--- config.mk ---
export PLATFORM = ihp-sg13g2
export DESIGN_NAME = mantissa_square_seq
export DESIGN_NICKNAME = d
export VERILOG_FILES = /design/src/rtl/mantissa_square_seq.sv
export SDC_FILE = /design/constraint.sdc
export NUM_CORES = 1
export LEC_CHECK = 0
export ABC_CLOCK_PERIOD_IN_PS = 4200
export BUFFER_PORTS_ARGS = -buffer_cell sg13g2_buf_2
export CAP_MARGIN = 10
export CORE_MARGIN = 30
export CORE_UTILIZATION = 30
export DETAILED_ROUTE_END_ITERATION = 10
export PLACE_DENSITY = 0.46
export SLEW_MARGIN = 10
export SYNTH_ARGS = -nofsm -noshare
export SYNTH_HDL_FRONTEND = slang
export SYNTH_SLANG_ARGS = --single-unit
--- constraint.sdc ---
create_clock -name clk -period 4.2 [get_ports clk]
set_clock_uncertainty 0.1 [all_clocks]
set_input_delay 0.84 -clock clk [delete_from_list [all_inputs] [get_ports clk]]
set_output_delay 0.84 -clock clk [all_outputs]
set_load 0.03 [all_outputs]
--- src/rtl/mantissa_square_seq.sv ---
`default_nettype none
// ============================================================================
//  Module   : mantissa_square_seq
//  Purpose  : Sequential significand squarer. Computes the exact
//             BINARY_SIZE-bit square of a HALF_BINARY_SIZE-bit significand
//             (hidden bit included) using a shift-add datapath with a
//             start/busy/done handshake. norm_hi flags a square >= 2.0.
//  Options  : SQUARE_MANTISSA_RADIX4_EN - when defined, retires two
//             multiplier bits per cycle (0/1x/2x/3x addend), roughly halving
//             latency. Results are bit-identical in both builds.
//  Revision : 1.0 - initial release
// ============================================================================
module mantissa_square_seq #(
    parameter int HALF_BINARY_SIZE = 53,
    parameter int BINARY_SIZE      = 106
) (
    input  logic                        clk,
    input  logic                        rst,
    input  logic                        start,
    input  logic [HALF_BINARY_SIZE-1:0] op_a,
    output logic                        busy,
    output logic                        done,
    output logic [BINARY_SIZE-1:0]      result,
    output logic                        norm_hi
);

    localparam int CW = $clog2(HALF_BINARY_SIZE + 1);

`ifdef SQUARE_MANTISSA_RADIX4_EN
    // Multiplier padded to an even width so every iteration sees a full digit.
    localparam int             MPW     = HALF_BINARY_SIZE + (HALF_BINARY_SIZE % 2);
    localparam logic [CW-1:0]  c_ITERS = CW'((HALF_BINARY_SIZE + 1) / 2);
`else
    localparam int             MPW     = HALF_BINARY_SIZE;
    localparam logic [CW-1:0]  c_ITERS = CW'(HALF_BINARY_SIZE);
`endif

    typedef enum logic [1:0] {
        IDLE = 2'd0,
        CALC = 2'd1,
        DONE = 2'd2
    } state_t;

    state_t                 r_state;
    state_t                 w_next;
    logic [BINARY_SIZE-1:0] r_mcand;
    logic [MPW-1:0]         r_mplier;
    logic [BINARY_SIZE-1:0] r_acc;
    logic [CW-1:0]          r_cnt;
    logic [BINARY_SIZE-1:0] w_addend;
    logic                   w_busy;
    logic                   w_done;

`ifdef SQUARE_MANTISSA_RADIX4_EN
    // 3x multiple is formed once at accept and then shifted alongside 1x.
    logic [BINARY_SIZE-1:0] r_mcand3;
    logic [BINARY_SIZE-1:0] w_a3;
    assign w_a3 = BINARY_SIZE'(op_a) + (BINARY_SIZE'(op_a) << 1);

    // Select the partial product for the current radix-4 digit.
    always_comb begin
        w_addend = '0;
        case (r_mplier[1:0])
            2'b01:   w_addend = r_mcand;
            2'b10:   w_addend = r_mcand << 1;
            2'b11:   w_addend = r_mcand3;
            default: w_addend = '0;
        endcase
    end
`else
    // Select the partial product for the current multiplier bit.
    always_comb begin
        w_addend = '0;
        if (r_mplier[0]) begin
            w_addend = r_mcand;
        end
    end
`endif

    // State register.
    always_ff @(posedge clk) begin
        if (rst) begin
            r_state <= IDLE;
        end else begin
            r_state <= w_next;
        end
    end

    // Next-state decode and handshake outputs.
    always_comb begin
        w_next = r_state;
        w_busy = 1'b0;
        w_done = 1'b0;
        case (r_state)
            IDLE: begin
                if (start) begin
                    w_next = CALC;
                end
            end
            CALC: begin
                w_busy = 1'b1;
                // Counter hits zero on this edge: last iteration.
                if (r_cnt == CW'(1)) begin
                    w_next = DONE;
                end
            end
            DONE: begin
                w_busy = 1'b1;
                w_done = 1'b1;
                w_next = IDLE;
            end
            default: begin
                w_next = IDLE;
            end
        endcase
    end

    // Shift-add datapath: load on accept, accumulate while in CALC,
    // otherwise hold so result stays visible through IDLE.
    always_ff @(posedge clk) begin
        if (rst) begin
            r_mcand  <= '0;
            r_mplier <= '0;
            r_acc    <= '0;
            r_cnt    <= '0;
`ifdef SQUARE_MANTISSA_RADIX4_EN
            r_mcand3 <= '0;
`endif
        end else begin
            case (r_state)
                IDLE: begin
                    if (start) begin
                        r_mcand  <= BINARY_SIZE'(op_a);
                        r_mplier <= MPW'(op_a);
                        r_acc    <= '0;
                        r_cnt    <= c_ITERS;
`ifdef SQUARE_MANTISSA_RADIX4_EN
                        r_mcand3 <= w_a3;
`endif
                    end
                end
                CALC: begin
                    // Sum cannot exceed (2^H-1)^2 < 2^(2H); truncation of
                    // shifted-out multiplicand bits is harmless mod 2^(2H).
                    r_acc <= r_acc + w_addend;
                    r_cnt <= r_cnt - CW'(1);
`ifdef SQUARE_MANTISSA_RADIX4_EN
                    r_mcand  <= r_mcand << 2;
                    r_mcand3 <= r_mcand3 << 2;
                    r_mplier <= r_mplier >> 2;
`else
                    r_mcand  <= r_mcand << 1;
                    r_mplier <= r_mplier >> 1;
`endif
                end
                default: begin
                end
            endcase
        end
    end

    assign busy    = w_busy;
    assign done    = w_done;
    assign result  = r_acc;
    assign norm_hi = r_acc[BINARY_SIZE-1];

endmodule
`default_nettype wire

--- ihp-sg13g2_excerpts/config.mk ---
# Excerpt of ihp-sg13g2/config.mk
# A value set with ?= is a default, which the design's own settings replace.
export DONT_USE_CELLS += \
sg13g2_lgcp_1 \
sg13g2_sighold \
sg13g2_slgcp_1 \
sg13g2_dfrbp_2
export IO_PLACER_V ?= Metal2
export IO_PLACER_H ?= Metal3
export CORE_MARGIN ?= 17.5
export PLACE_DENSITY ?= 0.65
export MIN_ROUTING_LAYER    ?= Metal2
export MAX_ROUTING_LAYER    ?= Metal5
--- ihp-sg13g2_excerpts/tech.lef ---
# Excerpt of ihp-sg13g2/lef/sg13g2_tech.lef
LAYER Metal1
  TYPE ROUTING ;
  DIRECTION HORIZONTAL ;
  PITCH 0.42 ;
  WIDTH 0.16 ;
END Metal1
LAYER Metal2
  TYPE ROUTING ;
  DIRECTION VERTICAL ;
  PITCH 0.48 ;
  WIDTH 0.20 ;
END Metal2
LAYER Metal3
  TYPE ROUTING ;
  DIRECTION HORIZONTAL ;
  PITCH 0.42 ;
  WIDTH 0.20 ;
END Metal3
LAYER Metal4
  TYPE ROUTING ;
  DIRECTION VERTICAL ;
  PITCH 0.48 ;
  WIDTH 0.20 ;
END Metal4
LAYER Metal5
  TYPE ROUTING ;
  DIRECTION HORIZONTAL ;
  PITCH 0.42 ;
  WIDTH 0.20 ;
END Metal5
# Excerpt of ihp-sg13g2/lef/sg13g2_stdcell.lef
SITE CoreSite
  CLASS CORE ;
  SIZE 0.48 BY 3.78 ;
END CoreSite
--- ihp-sg13g2_excerpts/setRC.tcl ---
# Excerpt of ihp-sg13g2/setRC.tcl
# kohm/um and pF/um, for estimates until the routed wires are extracted.
set_layer_rc -layer Metal2 -resistance 2.53519E-03 -capacitance 1.69121E-04
set_layer_rc -layer Metal3 -resistance 1.54329E-03 -capacitance 1.82832E-04
set_layer_rc -layer Metal4 -resistance 6.31424E-04 -capacitance 1.66454E-04
set_layer_rc -layer Metal5 -resistance 6.84051E-04 -capacitance 8.57431E-05
set_wire_rc -signal -resistance 2.07259E-03 -capacitance 1.73072E-04
set_wire_rc -clock -resistance 2.48603E-03 -capacitance 1.44812E-04
--- ihp-sg13g2_excerpts/cells.lib ---
/* Parts of the Liberty data used for synthesis and timing (excerpt, values as in the source). It
   holds, for a selection of cell families, the type with the most total area after synthesis (run
   1). Some cells of the worst setup path after synthesis (run 1) are included. Some of that path's
   arcs have their delay table, in full. Everything else is left out. */
/* ihp-sg13g2/lib/sg13g2_stdcell_typ_1p20V_25C.lib */
library (sg13g2_stdcell_typ_1p20V_25C) {
  delay_model : table_lookup;
  capacitive_load_unit (1,pf);
  leakage_power_unit : "1pW";
  time_unit : "1ns";
  voltage_unit : "1V";
  nom_temperature : 25;
  nom_voltage : 1.2;
  operating_conditions (sg13g2_stdcell_typ_1p20V_25C) {
    process : 1;
    temperature : 25;
    voltage : 1.2;
  }
  lu_table_template (TIMING_DELAY_7x7ds1) {
    variable_1 : input_net_transition;
    variable_2 : total_output_net_capacitance;
  }
  cell (sg13g2_a22oi_1) {
    area : 10.8486;
    cell_leakage_power : 138.865;
    pin (Y) {
      direction : "output";
      function : "!((A1*A2)+(B1*B2))";
    }
    pin (A1) {
      direction : "input";
      capacitance : 0.00310361;
    }
    pin (A2) {
      direction : "input";
      capacitance : 0.00309569;
    }
    pin (B1) {
      direction : "input";
      capacitance : 0.00303787;
    }
    pin (B2) {
      direction : "input";
      capacitance : 0.00301539;
    }
  }
  cell (sg13g2_buf_8) {
    area : 23.5872;
    pin (X) {
      direction : "output";
      function : "A";
      timing () {
        related_pin : "A";
        timing_sense : positive_unate;
        timing_type : combinational;
        cell_rise (TIMING_DELAY_7x7ds1) {
          index_1 ("0.0186, 0.0966, 0.174, 0.3294, 0.6408, 1.263, 2.5074");
          index_2 ("0.001, 0.1872, 0.312, 0.5184, 0.864, 1.44, 2.4");
          values ( \
            "0.0558704, 0.128711, 0.172578, 0.244419, 0.365035, 0.565099, 0.898737", \
            "0.0936785, 0.167695, 0.211413, 0.283443, 0.403843, 0.604508, 0.938082", \
            "0.118276, 0.194256, 0.23788, 0.309986, 0.430223, 0.630608, 0.964049", \
            "0.153844, 0.234287, 0.277558, 0.348997, 0.468887, 0.668695, 1.00243", \
            "0.202884, 0.292883, 0.335451, 0.406911, 0.526009, 0.725633, 1.05896", \
            "0.269509, 0.377137, 0.419155, 0.489546, 0.608051, 0.806617, 1.13888", \
            "0.359444, 0.487487, 0.536873, 0.606497, 0.725066, 0.923544, 1.25452" \
          );
        }
      }
    }
    pin (A) {
      direction : "input";
      capacitance : 0.00856578;
    }
  }
  cell (sg13g2_dfrbpq_1) {
    area : 48.9888;
    cell_leakage_power : 510.516;
    pin (Q) {
      direction : "output";
      function : "IQ";
    }
    pin (CLK) {
      direction : "input";
      capacitance : 0.00276968;
    }
    pin (D) {
      direction : "input";
      capacitance : 0.00141962;
    }
    pin (RESET_B) {
      direction : "input";
      capacitance : 0.00508666;
    }
    ff (IQ,IQN) {
      clear : "RESET_B'";
      clocked_on : "CLK";
      next_state : "D";
    }
  }
  cell (sg13g2_nor2_1) {
    area : 7.2576;
    pin (Y) {
      direction : "output";
      function : "!(A+B)";
      timing () {
        related_pin : "B";
        timing_sense : negative_unate;
        timing_type : combinational;
        cell_fall (TIMING_DELAY_7x7ds1) {
          index_1 ("0.0186, 0.0966, 0.174, 0.3294, 0.6408, 1.263, 2.5074");
          index_2 ("0.001, 0.0234, 0.039, 0.0648, 0.108, 0.18, 0.3");
          values ( \
            "0.0219387, 0.0737406, 0.108211, 0.165142, 0.260506, 0.419373, 0.68405", \
            "0.0431965, 0.119781, 0.157191, 0.215366, 0.310773, 0.469518, 0.734276", \
            "0.0545436, 0.154157, 0.198188, 0.261703, 0.359724, 0.518755, 0.783124", \
            "0.0688692, 0.205559, 0.262306, 0.339533, 0.449556, 0.615191, 0.880689", \
            "0.0873237, 0.280785, 0.358076, 0.459941, 0.597672, 0.790102, 1.0737", \
            "0.10902, 0.384406, 0.495475, 0.63532, 0.822689, 1.06863, 1.40788", \
            "0.131103, 0.515321, 0.67762, 0.882984, 1.14255, 1.48329, 1.92656" \
          );
        }
      }
    }
    pin (A) {
      direction : "input";
      capacitance : 0.00304068;
    }
    pin (B) {
      direction : "input";
      capacitance : 0.00291906;
    }
  }
  cell (sg13g2_o21ai_1) {
    area : 9.072;
    cell_leakage_power : 126.64;
    pin (Y) {
      direction : "output";
      function : "!((A1+A2)*B1)";
    }
    pin (A1) {
      direction : "input";
      capacitance : 0.00337155;
    }
    pin (A2) {
      direction : "input";
      capacitance : 0.0033406;
    }
    pin (B1) {
      direction : "input";
      capacitance : 0.00320963;
    }
  }
}
# [Cells and area after synthesis (run 1), for the excerpt's cell types]
[synth_cell_usage] cell="dfrbpq_1" n=273 total_area_um2=13373.9
[synth_cell_usage] cell="o21ai_1" n=510 total_area_um2=4626.7
[synth_cell_usage] cell="a22oi_1" n=351 total_area_um2=3807.9
[synth_cell_usage] cell="nor2_1" n=285 total_area_um2=2068.4
[synth_cell_usage] cell="buf_8" n=26 total_area_um2=613.3
[synth_cell_usage] cell="types not in the excerpt (34)" n=2193 total_area_um2=20617.0
[synth_cell_usage] cell="total" n=3638 total_area_um2=45107.2

# [Cell delays on the worst setup path before layout (run 1)]
# No wires, ideal clock.
[synth_path_start] path_kind="flip-flop to flip-flop" launch_clk_at_ns=0.0000
[synth_path_arcs] cell="dfrbpq_1" pins="CLK->Q" edge_in_out="rise->rise" in_slew_ns=0.0000 output_load_pF=0.0387 arc_delay_ns=0.2549
[synth_path_arcs] cell="buf_8" pins="A->X" edge_in_out="rise->rise" in_slew_ns=0.1644 output_load_pF=0.0355 arc_delay_ns=0.1293
[synth_path_arcs] cell="nor2b_1" pins="B_N->Y" edge_in_out="rise->rise" in_slew_ns=0.0375 output_load_pF=0.0032 arc_delay_ns=0.0926
[synth_path_arcs] cell="a22oi_1" pins="A2->Y" edge_in_out="rise->fall" in_slew_ns=0.0489 output_load_pF=0.0054 arc_delay_ns=0.0792
[synth_path_arcs] cell="o21ai_1" pins="A2->Y" edge_in_out="fall->rise" in_slew_ns=0.0617 output_load_pF=0.0086 arc_delay_ns=0.1294
[synth_path_arcs] cell="and3_2" pins="C->X" edge_in_out="rise->rise" in_slew_ns=0.1245 output_load_pF=0.0039 arc_delay_ns=0.1689
[synth_path_arcs] cell="buf_4" pins="A->X" edge_in_out="rise->rise" in_slew_ns=0.0367 output_load_pF=0.0148 arc_delay_ns=0.0918
[synth_path_arcs] cell="nand3b_1" pins="C->Y" edge_in_out="rise->fall" in_slew_ns=0.0329 output_load_pF=0.0114 arc_delay_ns=0.1282
[synth_path_arcs] cell="a21oi_2" pins="B1->Y" edge_in_out="fall->rise" in_slew_ns=0.1270 output_load_pF=0.0031 arc_delay_ns=0.0790
[synth_path_arcs] cell="a221oi_1" pins="B2->Y" edge_in_out="rise->fall" in_slew_ns=0.0572 output_load_pF=0.0036 arc_delay_ns=0.0760
[synth_path_arcs] cell="buf_4" pins="A->X" edge_in_out="fall->fall" in_slew_ns=0.0729 output_load_pF=0.0138 arc_delay_ns=0.0974
[synth_path_arcs] cell="or3_1" pins="A->X" edge_in_out="fall->fall" in_slew_ns=0.0275 output_load_pF=0.0036 arc_delay_ns=0.1446
[synth_path_arcs] cell="buf_4" pins="A->X" edge_in_out="fall->fall" in_slew_ns=0.0361 output_load_pF=0.0116 arc_delay_ns=0.0782
[synth_path_arcs] cell="a221oi_1" pins="A2->Y" edge_in_out="fall->rise" in_slew_ns=0.0247 output_load_pF=0.0092 arc_delay_ns=0.1938
[synth_path_arcs] cell="nor2_1" pins="B->Y" edge_in_out="rise->fall" in_slew_ns=0.1833 output_load_pF=0.0110 arc_delay_ns=0.1007
[synth_path_arcs] cell="or2_1" pins="B->X" edge_in_out="fall->fall" in_slew_ns=0.0715 output_load_pF=0.0026 arc_delay_ns=0.1123
[synth_path_arcs] cell="buf_2" pins="A->X" edge_in_out="fall->fall" in_slew_ns=0.0278 output_load_pF=0.0084 arc_delay_ns=0.0752
[synth_path_arcs] cell="and4_1" pins="D->X" edge_in_out="fall->fall" in_slew_ns=0.0267 output_load_pF=0.0033 arc_delay_ns=0.0858
[synth_path_arcs] cell="o21ai_1" pins="A1->Y" edge_in_out="fall->rise" in_slew_ns=0.0256 output_load_pF=0.0031 arc_delay_ns=0.0844
[synth_path_arcs] cell="nand2b_1" pins="B->Y" edge_in_out="rise->fall" in_slew_ns=0.0723 output_load_pF=0.0014 arc_delay_ns=0.0559
[synth_path_end] arrival_ns=2.2576 required_time_ns=3.9788 setup_slack_ns=1.7212

==> results of run 1 <==
==> worst max-delay path, cell delays in order (launching register included) <==
cell and delay (ps):
dfrbpq_1 380, buf_1 230, nand2_1 90, xnor2_1 130
a22oi_1 220, nor4_1 170, o21ai_1 250, nand3_1 270
a221oi_1 450, a21o_1 270, a21oi_1 140, nor3_1 210
o21ai_1 110, a22oi_1 120, mux2_1 180, a21oi_1 60
==> routing by layer <==
layer	vias to the layer above	routed length, um	global-route usage, %
Metal3	401	53300	12.3
Metal1	13400	-	-
Metal4	0	2600	0.0370
Metal2	11600	64100	18.3
Metal5	-	0	0
==> flip-flops by register name, indices dropped and copies added, names as in the netlist <==
name and cells:
result 106, r_mplier 53, r_state 2, r_cnt 6
r_mcand 106
==> power breakdown <==
part	internal, mW	total (mW)	switching [mW]
sequential	3.62	3.67	0.0537
clock	1.73	2.67	0.930
combinational	0.185	0.615	0.429
total	5.54	6.95	1.41
==> cell families after synthesis <==
family / synth area share [%]
DFF: 29.6
and+or+nand+nor: 25.4
xor gates and xnor gates: 5.08
buffers and inverters: 12.1
muxes: 0.442
AOI/OAI and AO/OA: 27.4
other: 0.0161
==> stage by stage <==
step / total power [mW] / cells / cell area [um2] / worst slack [ps] / utilization (%)
2_1_floorplan: 4.17 / 3910 / 47100 / 1720 / -
3_3_place_gp: 4.32 / 4041 / 47100 / 619 / 31.5
3_5_place_dp: 4.32 / 4041 / 47100 / 571 / 31.5
4_1_cts: 7.00 / 4092 / 49300 / 557 / 33.0
5_1_grt: 7.19 / 4092 / 49300 / 239 / 33.0
6_report: 6.95 / 4092 / 49300 / 678 / 33.0
==> path summary, 6_finish.rpt <==
| path | start | to | slack (ps) | cells after the start |
|---|---|---|---|---|
| max | r_mplier[0]$_SDFFE_PP0P_ | result[105]$_SDFFE_PP0P_ | 680 | 15 |
| min reg2reg | r_mcand[80]$_SDFFE_PP0P_ | r_mcand[81]$_SDFFE_PP0P_ | 210 | 2 |
| min | r_mcand[80]$_SDFFE_PP0P_ | r_mcand[81]$_SDFFE_PP0P_ | 210 | 2 |
| max reg2reg | r_mplier[0]$_SDFFE_PP0P_ | result[105]$_SDFFE_PP0P_ | 680 | 15 |
==> cell type report <==
cell class | count | area share (%)
inverter | 134 | 1.50
tie | 273 | 4.02
clock inverter | 1 | 0.0110
timing repair buffer | 595 | 9.47
sequential | 273 | 27.1
clock buffer | 50 | 4.60
multi-input combinational | 2766 | 53.3
==> cell usage in the layout, fill, tap and decap left out, types with 6 or more instances in the layout <==
cell | Yosys | layout
nor2b_2 | 6 | 6
nand3_1 | 139 | 139
o21ai_1 | 510 | 510
xor2_1 | 108 | 108
buf_1 | 251 | 414
nor2_1 | 285 | 285
xnor2_1 | 50 | 50
dfrbpq_1 | 273 | 273
nor4_1 | 13 | 13
a22oi_1 | 351 | 351
a21oi_1 | 261 | 261
and3_1 | 17 | 17
or2_1 | 56 | 56
nor3_1 | 58 | 58
nor2b_1 | 198 | 198
and2_1 | 70 | 70
nand3b_1 | 16 | 16
and4_1 | 13 | 13
inv_1 | 133 | 134
tiehi | 1 | 273
nand2_1 | 403 | 403
a21o_1 | 80 | 80
nand4_1 | 24 | 24
buf_2 | 112 | 178
buf_16 | 5 | 50
a221oi_1 | 32 | 32
nand2b_1 | 43 | 43
mux2_1 | 11 | 11
==> results.md, run 1 <==
* Outcome: finished, final reports clean
* Sink Count at 273
* CTS hold repair buffers at 0
* Setup violators final at 0
* Hold Crit Class: flop to flop
* Chip height at 448 um
* RD Place Congestion at 0.496
* Post-Synthesis Cells at 3638
* Worst-Margin Slew at 824 ps
* CP Data Arrival Time at 3580 ps
* Syn Area/Cell at 12.4 um2
* Vias in the first global route at 25700
* CP endpoint kind: flop
* Slew Viols, Final at 0
* P_leak at 6360 nW
* Power Dens Cells at 141 nW/um2
* Worst EP required at 4250 ps
* Warning count from the yosys run at 1
* Storage element area at 13400 um2
* RSZ-0062 raised after global routing: no
* Layout area overhead at 9.37%
* Fillcell total at 10300
* Worst-path maximum fanout at 8
* Layout cell share with drive strength beyond 1 at 6.18%
* WS Path Type: flop to flop
* Largest net degree at the start of global routing at 9
* Max-fanout violation count at 0
* Core area at 149000 um2
* Top-count cell post-synth: o21ai_1
* Longest Clk Path Bufs at 3
* Setup Total Neg Slack at 0 ps
* Grt ovf at 0
* Worst Setup Start Kind: flop
* Top-level I/O count at 165
* CTS tree: built
* Synthesized cell area at 45100 um2
* Drc violations at 0
* Relative max-transition margin at 67.1%
* Total Wirelength at 120 mm
* Nets at 4143
* H-tree depth at 3
* Peak supply drop at 4430 uV
* Period utilization at 83.9%
* Most frequent cells after synthesis: o21ai_1, nand2_1, a22oi_1
* #FFs+latches synth at 273
* Clk Latency, worst-skew pair at 290 ps
* Tapcell Cnt at 0
* Largest cells by area after synthesis: dfrbpq_1, o21ai_1, a22oi_1
* Post-cts sizing count at 0
* Fin crit period at 3520 ps
* Rows at 102
* # diodes at 0
* # Max-Cap Violations at 0
* GRT Total Usage at 7.52%
* Routed wire per std cell at 29.3 um
* WHS at 212 ps
* Die span in x at 448 um
* HPWL Detailed at 97.2 mm
* Part of the Yosys area used for sequential elements at 29.6%
* First-pass GRT wire length at 180 mm
* Yosys top cell area share at 29.6%
* Initial Util at 30.2%
* Post-CTS Repair Setup Buffers at 0
* Root Buffer: buf_16
* Iteration-0 DRC Markers at 1143
* Vias post-DR at 25400
* Drt first pass iters at 4
* Vias per inst at 6.20
* Yosys top cell by area: dfrbpq_1
* Die area at 201000 um2
* Count of cell types in the netlist at 39
* Number of CTS-inserted buffers at 44
* Area of the multi-input gates at 26300 um2
* I/O Buffers at 164
* CTS clock-pin slew for the worst setup and hold paths at 30 ps
* ANT nets after route at 0
* Fin. Hold Viols at 0
* F_max at 284 MHz
* Antenna violations before repair at 1
* Most used DFF post-synth: dfrbpq_1
No activity file was read; power rests on OpenSTA's default activity.
==> inputs of run 2 (changes only) <==
--- a/config.mk
+++ b/config.mk
@@ -5,7 +5,7 @@
 export SDC_FILE = /design/constraint.sdc
 export NUM_CORES = 1
 export LEC_CHECK = 0
-export ABC_CLOCK_PERIOD_IN_PS = 4200
+export ABC_CLOCK_PERIOD_IN_PS = 3660
 export BUFFER_PORTS_ARGS = -buffer_cell sg13g2_buf_2
 export CAP_MARGIN = 10
 export CORE_MARGIN = 30
==> constraint.sdc (replaced) <==
create_clock -name clk -period 3.66 [get_ports clk]
set_clock_uncertainty 0.1 [all_clocks]
set_input_delay 0.732 -clock clk [delete_from_list [all_inputs] [get_ports clk]]
set_output_delay 0.732 -clock clk [all_outputs]
set_load 0.03 [all_outputs]
==> run 2 against run 1 <==
  * Maximum frequency up 5.3%
  * Register-to-register slack lost 360 ps
  * Largest cell class unchanged
  * Critical path type unchanged
  * Largest power group unchanged
  * Combinational power increased by 16%
==> results.md, run 2 (same netlist as run 1, synthesis figures left out) <==
* Vias per inst at 6.22 (+0.33%)
* Drc violations at 0 (unchanged)
* Switch share at 20.0% (-0.31 points)
* Vias in the first global route at 25500 (-0.57%)
* Drt first pass iters at 5 (+1)
* Max-fanout violation count at 0 (unchanged)
* CP endpoint kind: flop
* CP Data Arrival Time at 3400 ps (-180 ps)
* CP peak stage delay at 280 ps (-170 ps)
* I/O Buffers at 164 (unchanged)
* Initial Util at 30.2% (unchanged)
* Fin cells at 4115 (+0.56%)
* # Max-Cap Violations at 0 (unchanged)
* Crit path to: result[103]$_SDFFE_PP0P_
* Int Pwr at 6.36 mW (+15%)
* Slew Viols, Final at 0 (unchanged)
* Top-level I/O count at 165 (unchanged)
* ANT nets after route at 0 (unchanged)
* Die span in x at 448 um (unchanged)
* # diodes at 0 (unchanged)
* Worst-path cell chain: buf_2 > buf_1 > buf_2 > buf_2 > buf_2 > buf_1 > o21ai_1 > nand3_1 > o21ai_1 > and4_1 > o21ai_1 > nand3b_1 > a221oi_1 > o21ai_1 > a21o_1 > nor3_1 > xnor2_1 > nor3_1 > nand3b_1
* Iteration-0 DRC Markers at 1267 (+11%)
* Sink Count at 273 (unchanged)
* Logic pwr share at 9.0% (+0.2 points)
* Routed wire per std cell at 29.0 um (-1.0%)
* Fin. Hold Viols at 0 (unchanged)
* Crit path launch: r_mplier[0]$_SDFFE_PP0P_
* Power Dens Cells at 161 nW/um2 (+14%)
* Longest Clk Path Bufs at 3 (unchanged)
* CTS hold repair buffers at 0 (unchanged)
* Chip height at 448 um (unchanged)
* H-tree depth at 3 (unchanged)
* Nets at 4166 (+0.56%)
* CTS clock-pin slew for the worst setup and hold paths at 30 ps (about the same)
* Worst Setup Start Kind: flop
* Number of CTS-inserted buffers at 44 (unchanged)
* GRT Total Usage at 7.53% (+0.011 points)
* Outcome: finished, final reports clean
* Tapcell Cnt at 0 (unchanged)
* Rows at 102 (unchanged)
* Layout cell share with drive strength beyond 1 at 6.39% (+0.21 points)
* RD Place Congestion at 0.497 (+0.22%)
* CTS tree: built
* Root Buffer: buf_16
* Most common cell after layout, fill and taps aside: o21ai_1
* Layout area overhead at 9.76%
* First-pass GRT wire length at 180 mm (about the same)
* WS Path Type: flop to flop
* Total Wirelength at 119 mm (-0.46%)
* Most frequent cells in the layout: o21ai_1, buf_1, nand2_1, a22oi_1, nor2_1
* Hold Crit Class: flop to flop
* Die area at 201000 um2 (unchanged)
* Fillcell total at 10300 (-0.078%)
* Largest net degree at the start of global routing at 9 (unchanged)
* Buf/Inv on CP at 6 (+5)
* Worst r2r src: r_mplier[0]$_SDFFE_PP0P_
* Crit-path leading delay family: buffers and inverters
* Setup Total Neg Slack at 0 ps (unchanged)
* Worst-Margin Slew at 560 ps (-264 ps)
* Clk network pwr share at 38.0% (-0.4 points)
* R2R Path End: result[103]$_SDFFE_PP0P_
* Worst-path maximum fanout at 8 (unchanged)
* Reg2reg path depth at 19 (+4)
* Clk Latency, worst-skew pair at 290 ps (about the same)
* RSZ-0062 raised after global routing: no
* F_max at 299 MHz (+5.3%)
* Placed Cells incl. Taps at 4058 (+0.42%)
* Setup violators final at 0 (unchanged)
* Critical path depth at 19 (+4)
* Period utilization at 91.4% (+7.5 points)
* Switching Power at 1.59 mW (+13%)
* Slowest CP cell: dfrbpq_1
* Sequential Power Share at 53.0% (+0.2 points)
* Vias post-DR at 25600 (+0.89%)
* Relative max-transition margin at 77.7% (+11 points)
* WHS at 203 ps (-8.57 ps)
* Fin crit period at 3340 ps (-179 ps)
* Grt ovf at 0 (unchanged)
* Worst EP required at 3720 ps (-530 ps)
* P_leak at 6360 nW (-0.12%)
* Antenna violations before repair at 0 (-1)
* Core area at 149000 um2 (unchanged)
* HPWL Detailed at 97.4 mm (+0.12%)
* Flop-to-flop setup slack at 320 ps (-360 ps)
* Peak supply drop at 9200 uV (+110%)
==> run 2: worst min path at each step <==
stage,from,end,depth (start not counted)
after floorplan,r_cnt[4]$_SDFFE_PP0P_,r_cnt[4]$_SDFFE_PP0P_,2
after global placement,result[72]$_SDFFE_PP0P_,result[72]$_SDFFE_PP0P_,2
after detailed placement,result[94]$_SDFFE_PP0P_,result[94]$_SDFFE_PP0P_,1
after CTS,result[94]$_SDFFE_PP0P_,result[94]$_SDFFE_PP0P_,1
after global routing,result[72]$_SDFFE_PP0P_,result[72]$_SDFFE_PP0P_,2
final,result[94]$_SDFFE_PP0P_,result[94]$_SDFFE_PP0P_,1
==> run 2: cell type report <==
class | count | area, um2 | area share [%]
clock buffer | 50 | 2270 | 4.58
clock inverter | 1 | 5.44 | 0.0110
inverter | 134 | 742 | 1.50
multi-input combinational | 2766 | 26300 | 53.1
sequential | 273 | 13400 | 27.0
tie | 273 | 1980 | 4.00
timing repair buffer | 618 | 4850 | 9.80
==> run 2: power by group through the flow <==
stage                     clock network [mW]  logic [mW]  registers, mW
after floorplan                            0       0.573           4.21
after global placement                     0       0.713           4.25
after detailed placement                   0       0.713           4.25
after CTS                               3.08       0.715           4.22
after global routing                    3.21       0.805           4.22
final                                   3.03       0.713           4.21
==> run 2: metrics by stage <==
stage	area [um2]	power (mW)	util (%)	worst slack, ps
final	49500	7.95	33.2	316
after CTS	49500	8.01	33.1	197
after global placement	47200	4.96	31.6	251
after global routing	49500	8.24	33.2	24.7
after detailed placement	47200	4.96	31.6	208
after floorplan	47100	4.78	-	1180
==> run 2: timing repair <==
action | in CTS | in global routing
resized for setup | 0 | 1
setup endpoints to repair | 0 | 6
endpoints found under the hold margin | 0 | 0
setup buffers | 0 | 6
==> run 2: routing by layer <==
| layer | vias up | GRT usage, % | wire length, um |
|---|---|---|---|
| Metal3 | 424 | 12.1 | 52700 |
| Metal4 | 2 | 0.0309 | 2610 |
| Metal2 | 11700 | 18.6 | 64100 |
| Metal5 | - | 0 | 11 |
| Metal1 | 13400 | - | - |
==> inputs of run 3 (changes only) <==
--- a/config.mk
+++ b/config.mk
@@ -8,10 +8,11 @@
 export ABC_CLOCK_PERIOD_IN_PS = 3660
 export BUFFER_PORTS_ARGS = -buffer_cell sg13g2_buf_2
 export CAP_MARGIN = 10
-export CORE_MARGIN = 30
-export CORE_UTILIZATION = 30
+export CORE_MARGIN = 20
+export CORE_UTILIZATION = 45
 export DETAILED_ROUTE_END_ITERATION = 10
-export PLACE_DENSITY = 0.46
+export PLACE_DENSITY = 0.63
+export REMOVE_ABC_BUFFERS = 1
 export SLEW_MARGIN = 10
 export SYNTH_ARGS = -nofsm -noshare
 export SYNTH_HDL_FRONTEND = slang
==> run 3 against run 2 <==
  * Hold slack got worse by 16 ps
  * Largest power group unchanged
  * Routed wire length is 13% lower
  * Die area is 37% lower
  * Worst setup slack worse by 38 ps
  * Highest routed layer unchanged
==> results.md, run 3 (same netlist as run 1, synthesis figures left out) <==
* Outcome: finished, final reports clean
* Nets at 4147 (-0.46%)
* Crit path launch: r_mplier[0]$_SDFFE_PP0P_
* Buf/Inv on CP at 4 (-2)
* Design area at 49400 um2 (-0.34%)
* Period utilization at 92.4% (+1.0 points)
* Clk Latency, worst-skew pair at 290 ps (about the same)
* P_leak at 3270 nW (-49%)
* Longest Clk Path Bufs at 3 (unchanged)
* Die span in x at 357 um (-20%)
* CP endpoint kind: flop
* Tapcell Cnt at 0 (unchanged)
* ANT nets after route at 0 (unchanged)
* Placed Cells incl. Taps at 4040 (-0.44%)
* Routed wire per std cell at 25.4 um (-12%)
* Die area at 127000 um2 (-37%)
* Relative max-transition margin at 74.2% (-3.5 points)
* Critical path depth at 18 (-1)
* Rows at 83 (-19%)
* Hold Crit Class: flop to flop
* # Max-Cap Violations at 0 (unchanged)
* Top-level I/O count at 165 (unchanged)
* Worst-Margin Slew at 646 ps (+86.7 ps)
* Crit-path leading delay family: compound AO/OA/AOI/OAI gates
* GRT Total Usage at 10.4% (+2.9 points)
* Area after DPL at 47000 um2 (-0.35%)
* Iteration-0 DRC Markers at 1428 (+13%)
* Cell mode on critical path: a221oi_1
* Largest net degree at the start of global routing at 9 (unchanged)
* Storage element area at 13400 um2 (about the same)
* Reg2reg path depth at 18 (-1)
* # diodes at 0 (unchanged)
* F_max at 296 MHz (-1.1%)
* Worst-path cell chain: buf_1 > buf_1 > nand2_1 > xnor2_1 > a22oi_1 > o21ai_1 > a22oi_1 > a221oi_1 > nor2_1 > a221oi_1 > buf_2 > a221oi_1 > o21ai_1 > buf_2 > nand3_1 > and4_1 > or4_1 > nand3_1
* Most frequent cells in the layout: o21ai_1, buf_1, nand2_1, a22oi_1, nor2_1
* Vias post-DR at 25300 (-1.0%)
* Antenna violations before repair at 0 (unchanged)
* Fin crit period at 3380 ps (+38.4 ps)
* Fillcell total at 6212 (-40%)
* Chip height at 357 um (-20%)
* CP Data Arrival Time at 3450 ps (+50 ps)
* Peak supply drop at 12200 uV (+33%)
* Crit path to: result[102]$_SDFFE_PP0P_
* Layout area overhead at 9.39%
* Pre-CTS setup slack at 125 ps (-83.2 ps)
* Initial Util at 45.5% (+15 points)
* WS Path Type: flop to flop
* Area of the multi-input gates at 26300 um2 (unchanged)
* Slowest CP cell: a221oi_1
* Final worst setup slack at 278 ps (-38.4 ps)
* HPWL Detailed at 83.6 mm (-14%)
* Vias per inst at 6.18 (-0.54%)
* Slew Viols, Final at 0 (unchanged)
* Total Wirelength at 104 mm (-13%)
* Tot Pwr at 7.90 mW (-0.71%)
* Sink Count at 273 (unchanged)
* Final core occ at 49.7% (+17 points)
* Number of CTS-inserted buffers at 44 (unchanged)
* Layout cell share with drive strength beyond 1 at 6.25% (-0.14 points)
* Fin. Hold Viols at 0 (unchanged)
* Worst Setup Start Kind: flop
* Worst-path maximum fanout at 7 (-1)
* First-pass GRT wire length at 161 mm (-11%)
* Power Dens Cells at 160 nW/um2 (-0.36%)
* CP peak stage delay at 290 ps (about the same)
* Flop-to-flop setup slack at 280 ps (-40 ps)
* CTS tree: built
* Drt first pass iters at 5 (unchanged)
* H-tree depth at 3 (unchanged)
* Worst r2r src: r_mplier[0]$_SDFFE_PP0P_
* Grt ovf at 0 (unchanged)
* Root Buffer: buf_16
* Core area at 99200 um2 (-34%)
* Fin cells at 4096 (-0.46%)
* Hold Crit Depth at 1 (unchanged)
* Setup violators final at 0 (unchanged)
* CTS clock-pin slew for the worst setup and hold paths at 20 ps (about the same)
* R2R Path End: result[102]$_SDFFE_PP0P_
* Vias in the first global route at 24900 (-2.5%)
* RSZ-0062 raised after global routing: no
* Drc violations at 0 (unchanged)
* Max-fanout violation count at 0 (unchanged)
* I/O Buffers at 164 (unchanged)
* RD Place Congestion at 0.519 (+4.4%)
* Most common cell after layout, fill and taps aside: o21ai_1
* Worst EP required at 3730 ps (about the same)
run 3: cell types whose count changed in the layout (fill, tap and decap cells not counted), sizes merged:
cell  change
buf      -19
run 3: worst min path at each step:
stage | start | end | slack [ps]
4_1_cts | result[82]$_SDFFE_PP0P_ | result[82]$_SDFFE_PP0P_ | 190
5_1_grt | result[82]$_SDFFE_PP0P_ | result[82]$_SDFFE_PP0P_ | 210
3_3_place_gp | result[82]$_SDFFE_PP0P_ | result[82]$_SDFFE_PP0P_ | 180
3_5_place_dp | result[82]$_SDFFE_PP0P_ | result[82]$_SDFFE_PP0P_ | 180
6_report | result[82]$_SDFFE_PP0P_ | result[82]$_SDFFE_PP0P_ | 190
2_1_floorplan | r_cnt[4]$_SDFFE_PP0P_ | r_cnt[4]$_SDFFE_PP0P_ | 180
run 3: what timing repair did:
| action | 4_1_cts | 5_1_grt |
|---|---|---|
| hold buffers | 0 | 0 |
| gates resized for setup | 0 | 1 |
| setup endpoints to repair | 0 | 4 |
| setup buffers | 0 | 5 |
run 3: cell type report:
class	count	share of cell area (%)
Clock buffer	50	4.60
Clock inverter	1	0.0110
Inverter	134	1.50
Tie cell	273	4.01
Multi-Input combinational cell	2766	53.3
Timing Repair Buffer	599	9.48
Sequential cell	273	27.1
run 3: worst reg2reg max path: cells and delay by family (launching register included):
kind | cells | stage delay (ps)
AND/OR/NAND/NOR | 6 | 660
flip-flops | 1 | 280
XOR/XNOR | 1 | 120
buffers and inverters | 4 | 640
AO/OA/AOI/OAI | 7 | 1470
run 3: metal layers:
layer | part of all wire (%) | GRT usage (%) | up-vias | wire (um)
Metal1 | - | - | 13400 | -
Metal4 | 2.8 | 0.0301 | 3 | 2920
Metal3 | 48 | 18.2 | 510 | 50000
Metal5 | 0.014 | 0 | - | 15
Metal2 | 49 | 23.9 | 11500 | 51300
run 3: report_power, final:
part,internal [mW],switching [mW]
combinational,0.208,0.481
sequential,4.15,0.0601
clock,1.99,1.00
total,6.35,1.54
run 3: stage by stage:
step	hold WS, ps	setup TNS [ps]
6_report	187	0
5_1_grt	209	0
4_1_cts	188	0
3_5_place_dp	180	0
3_3_place_gp	183	0
2_1_floorplan	185	-351850
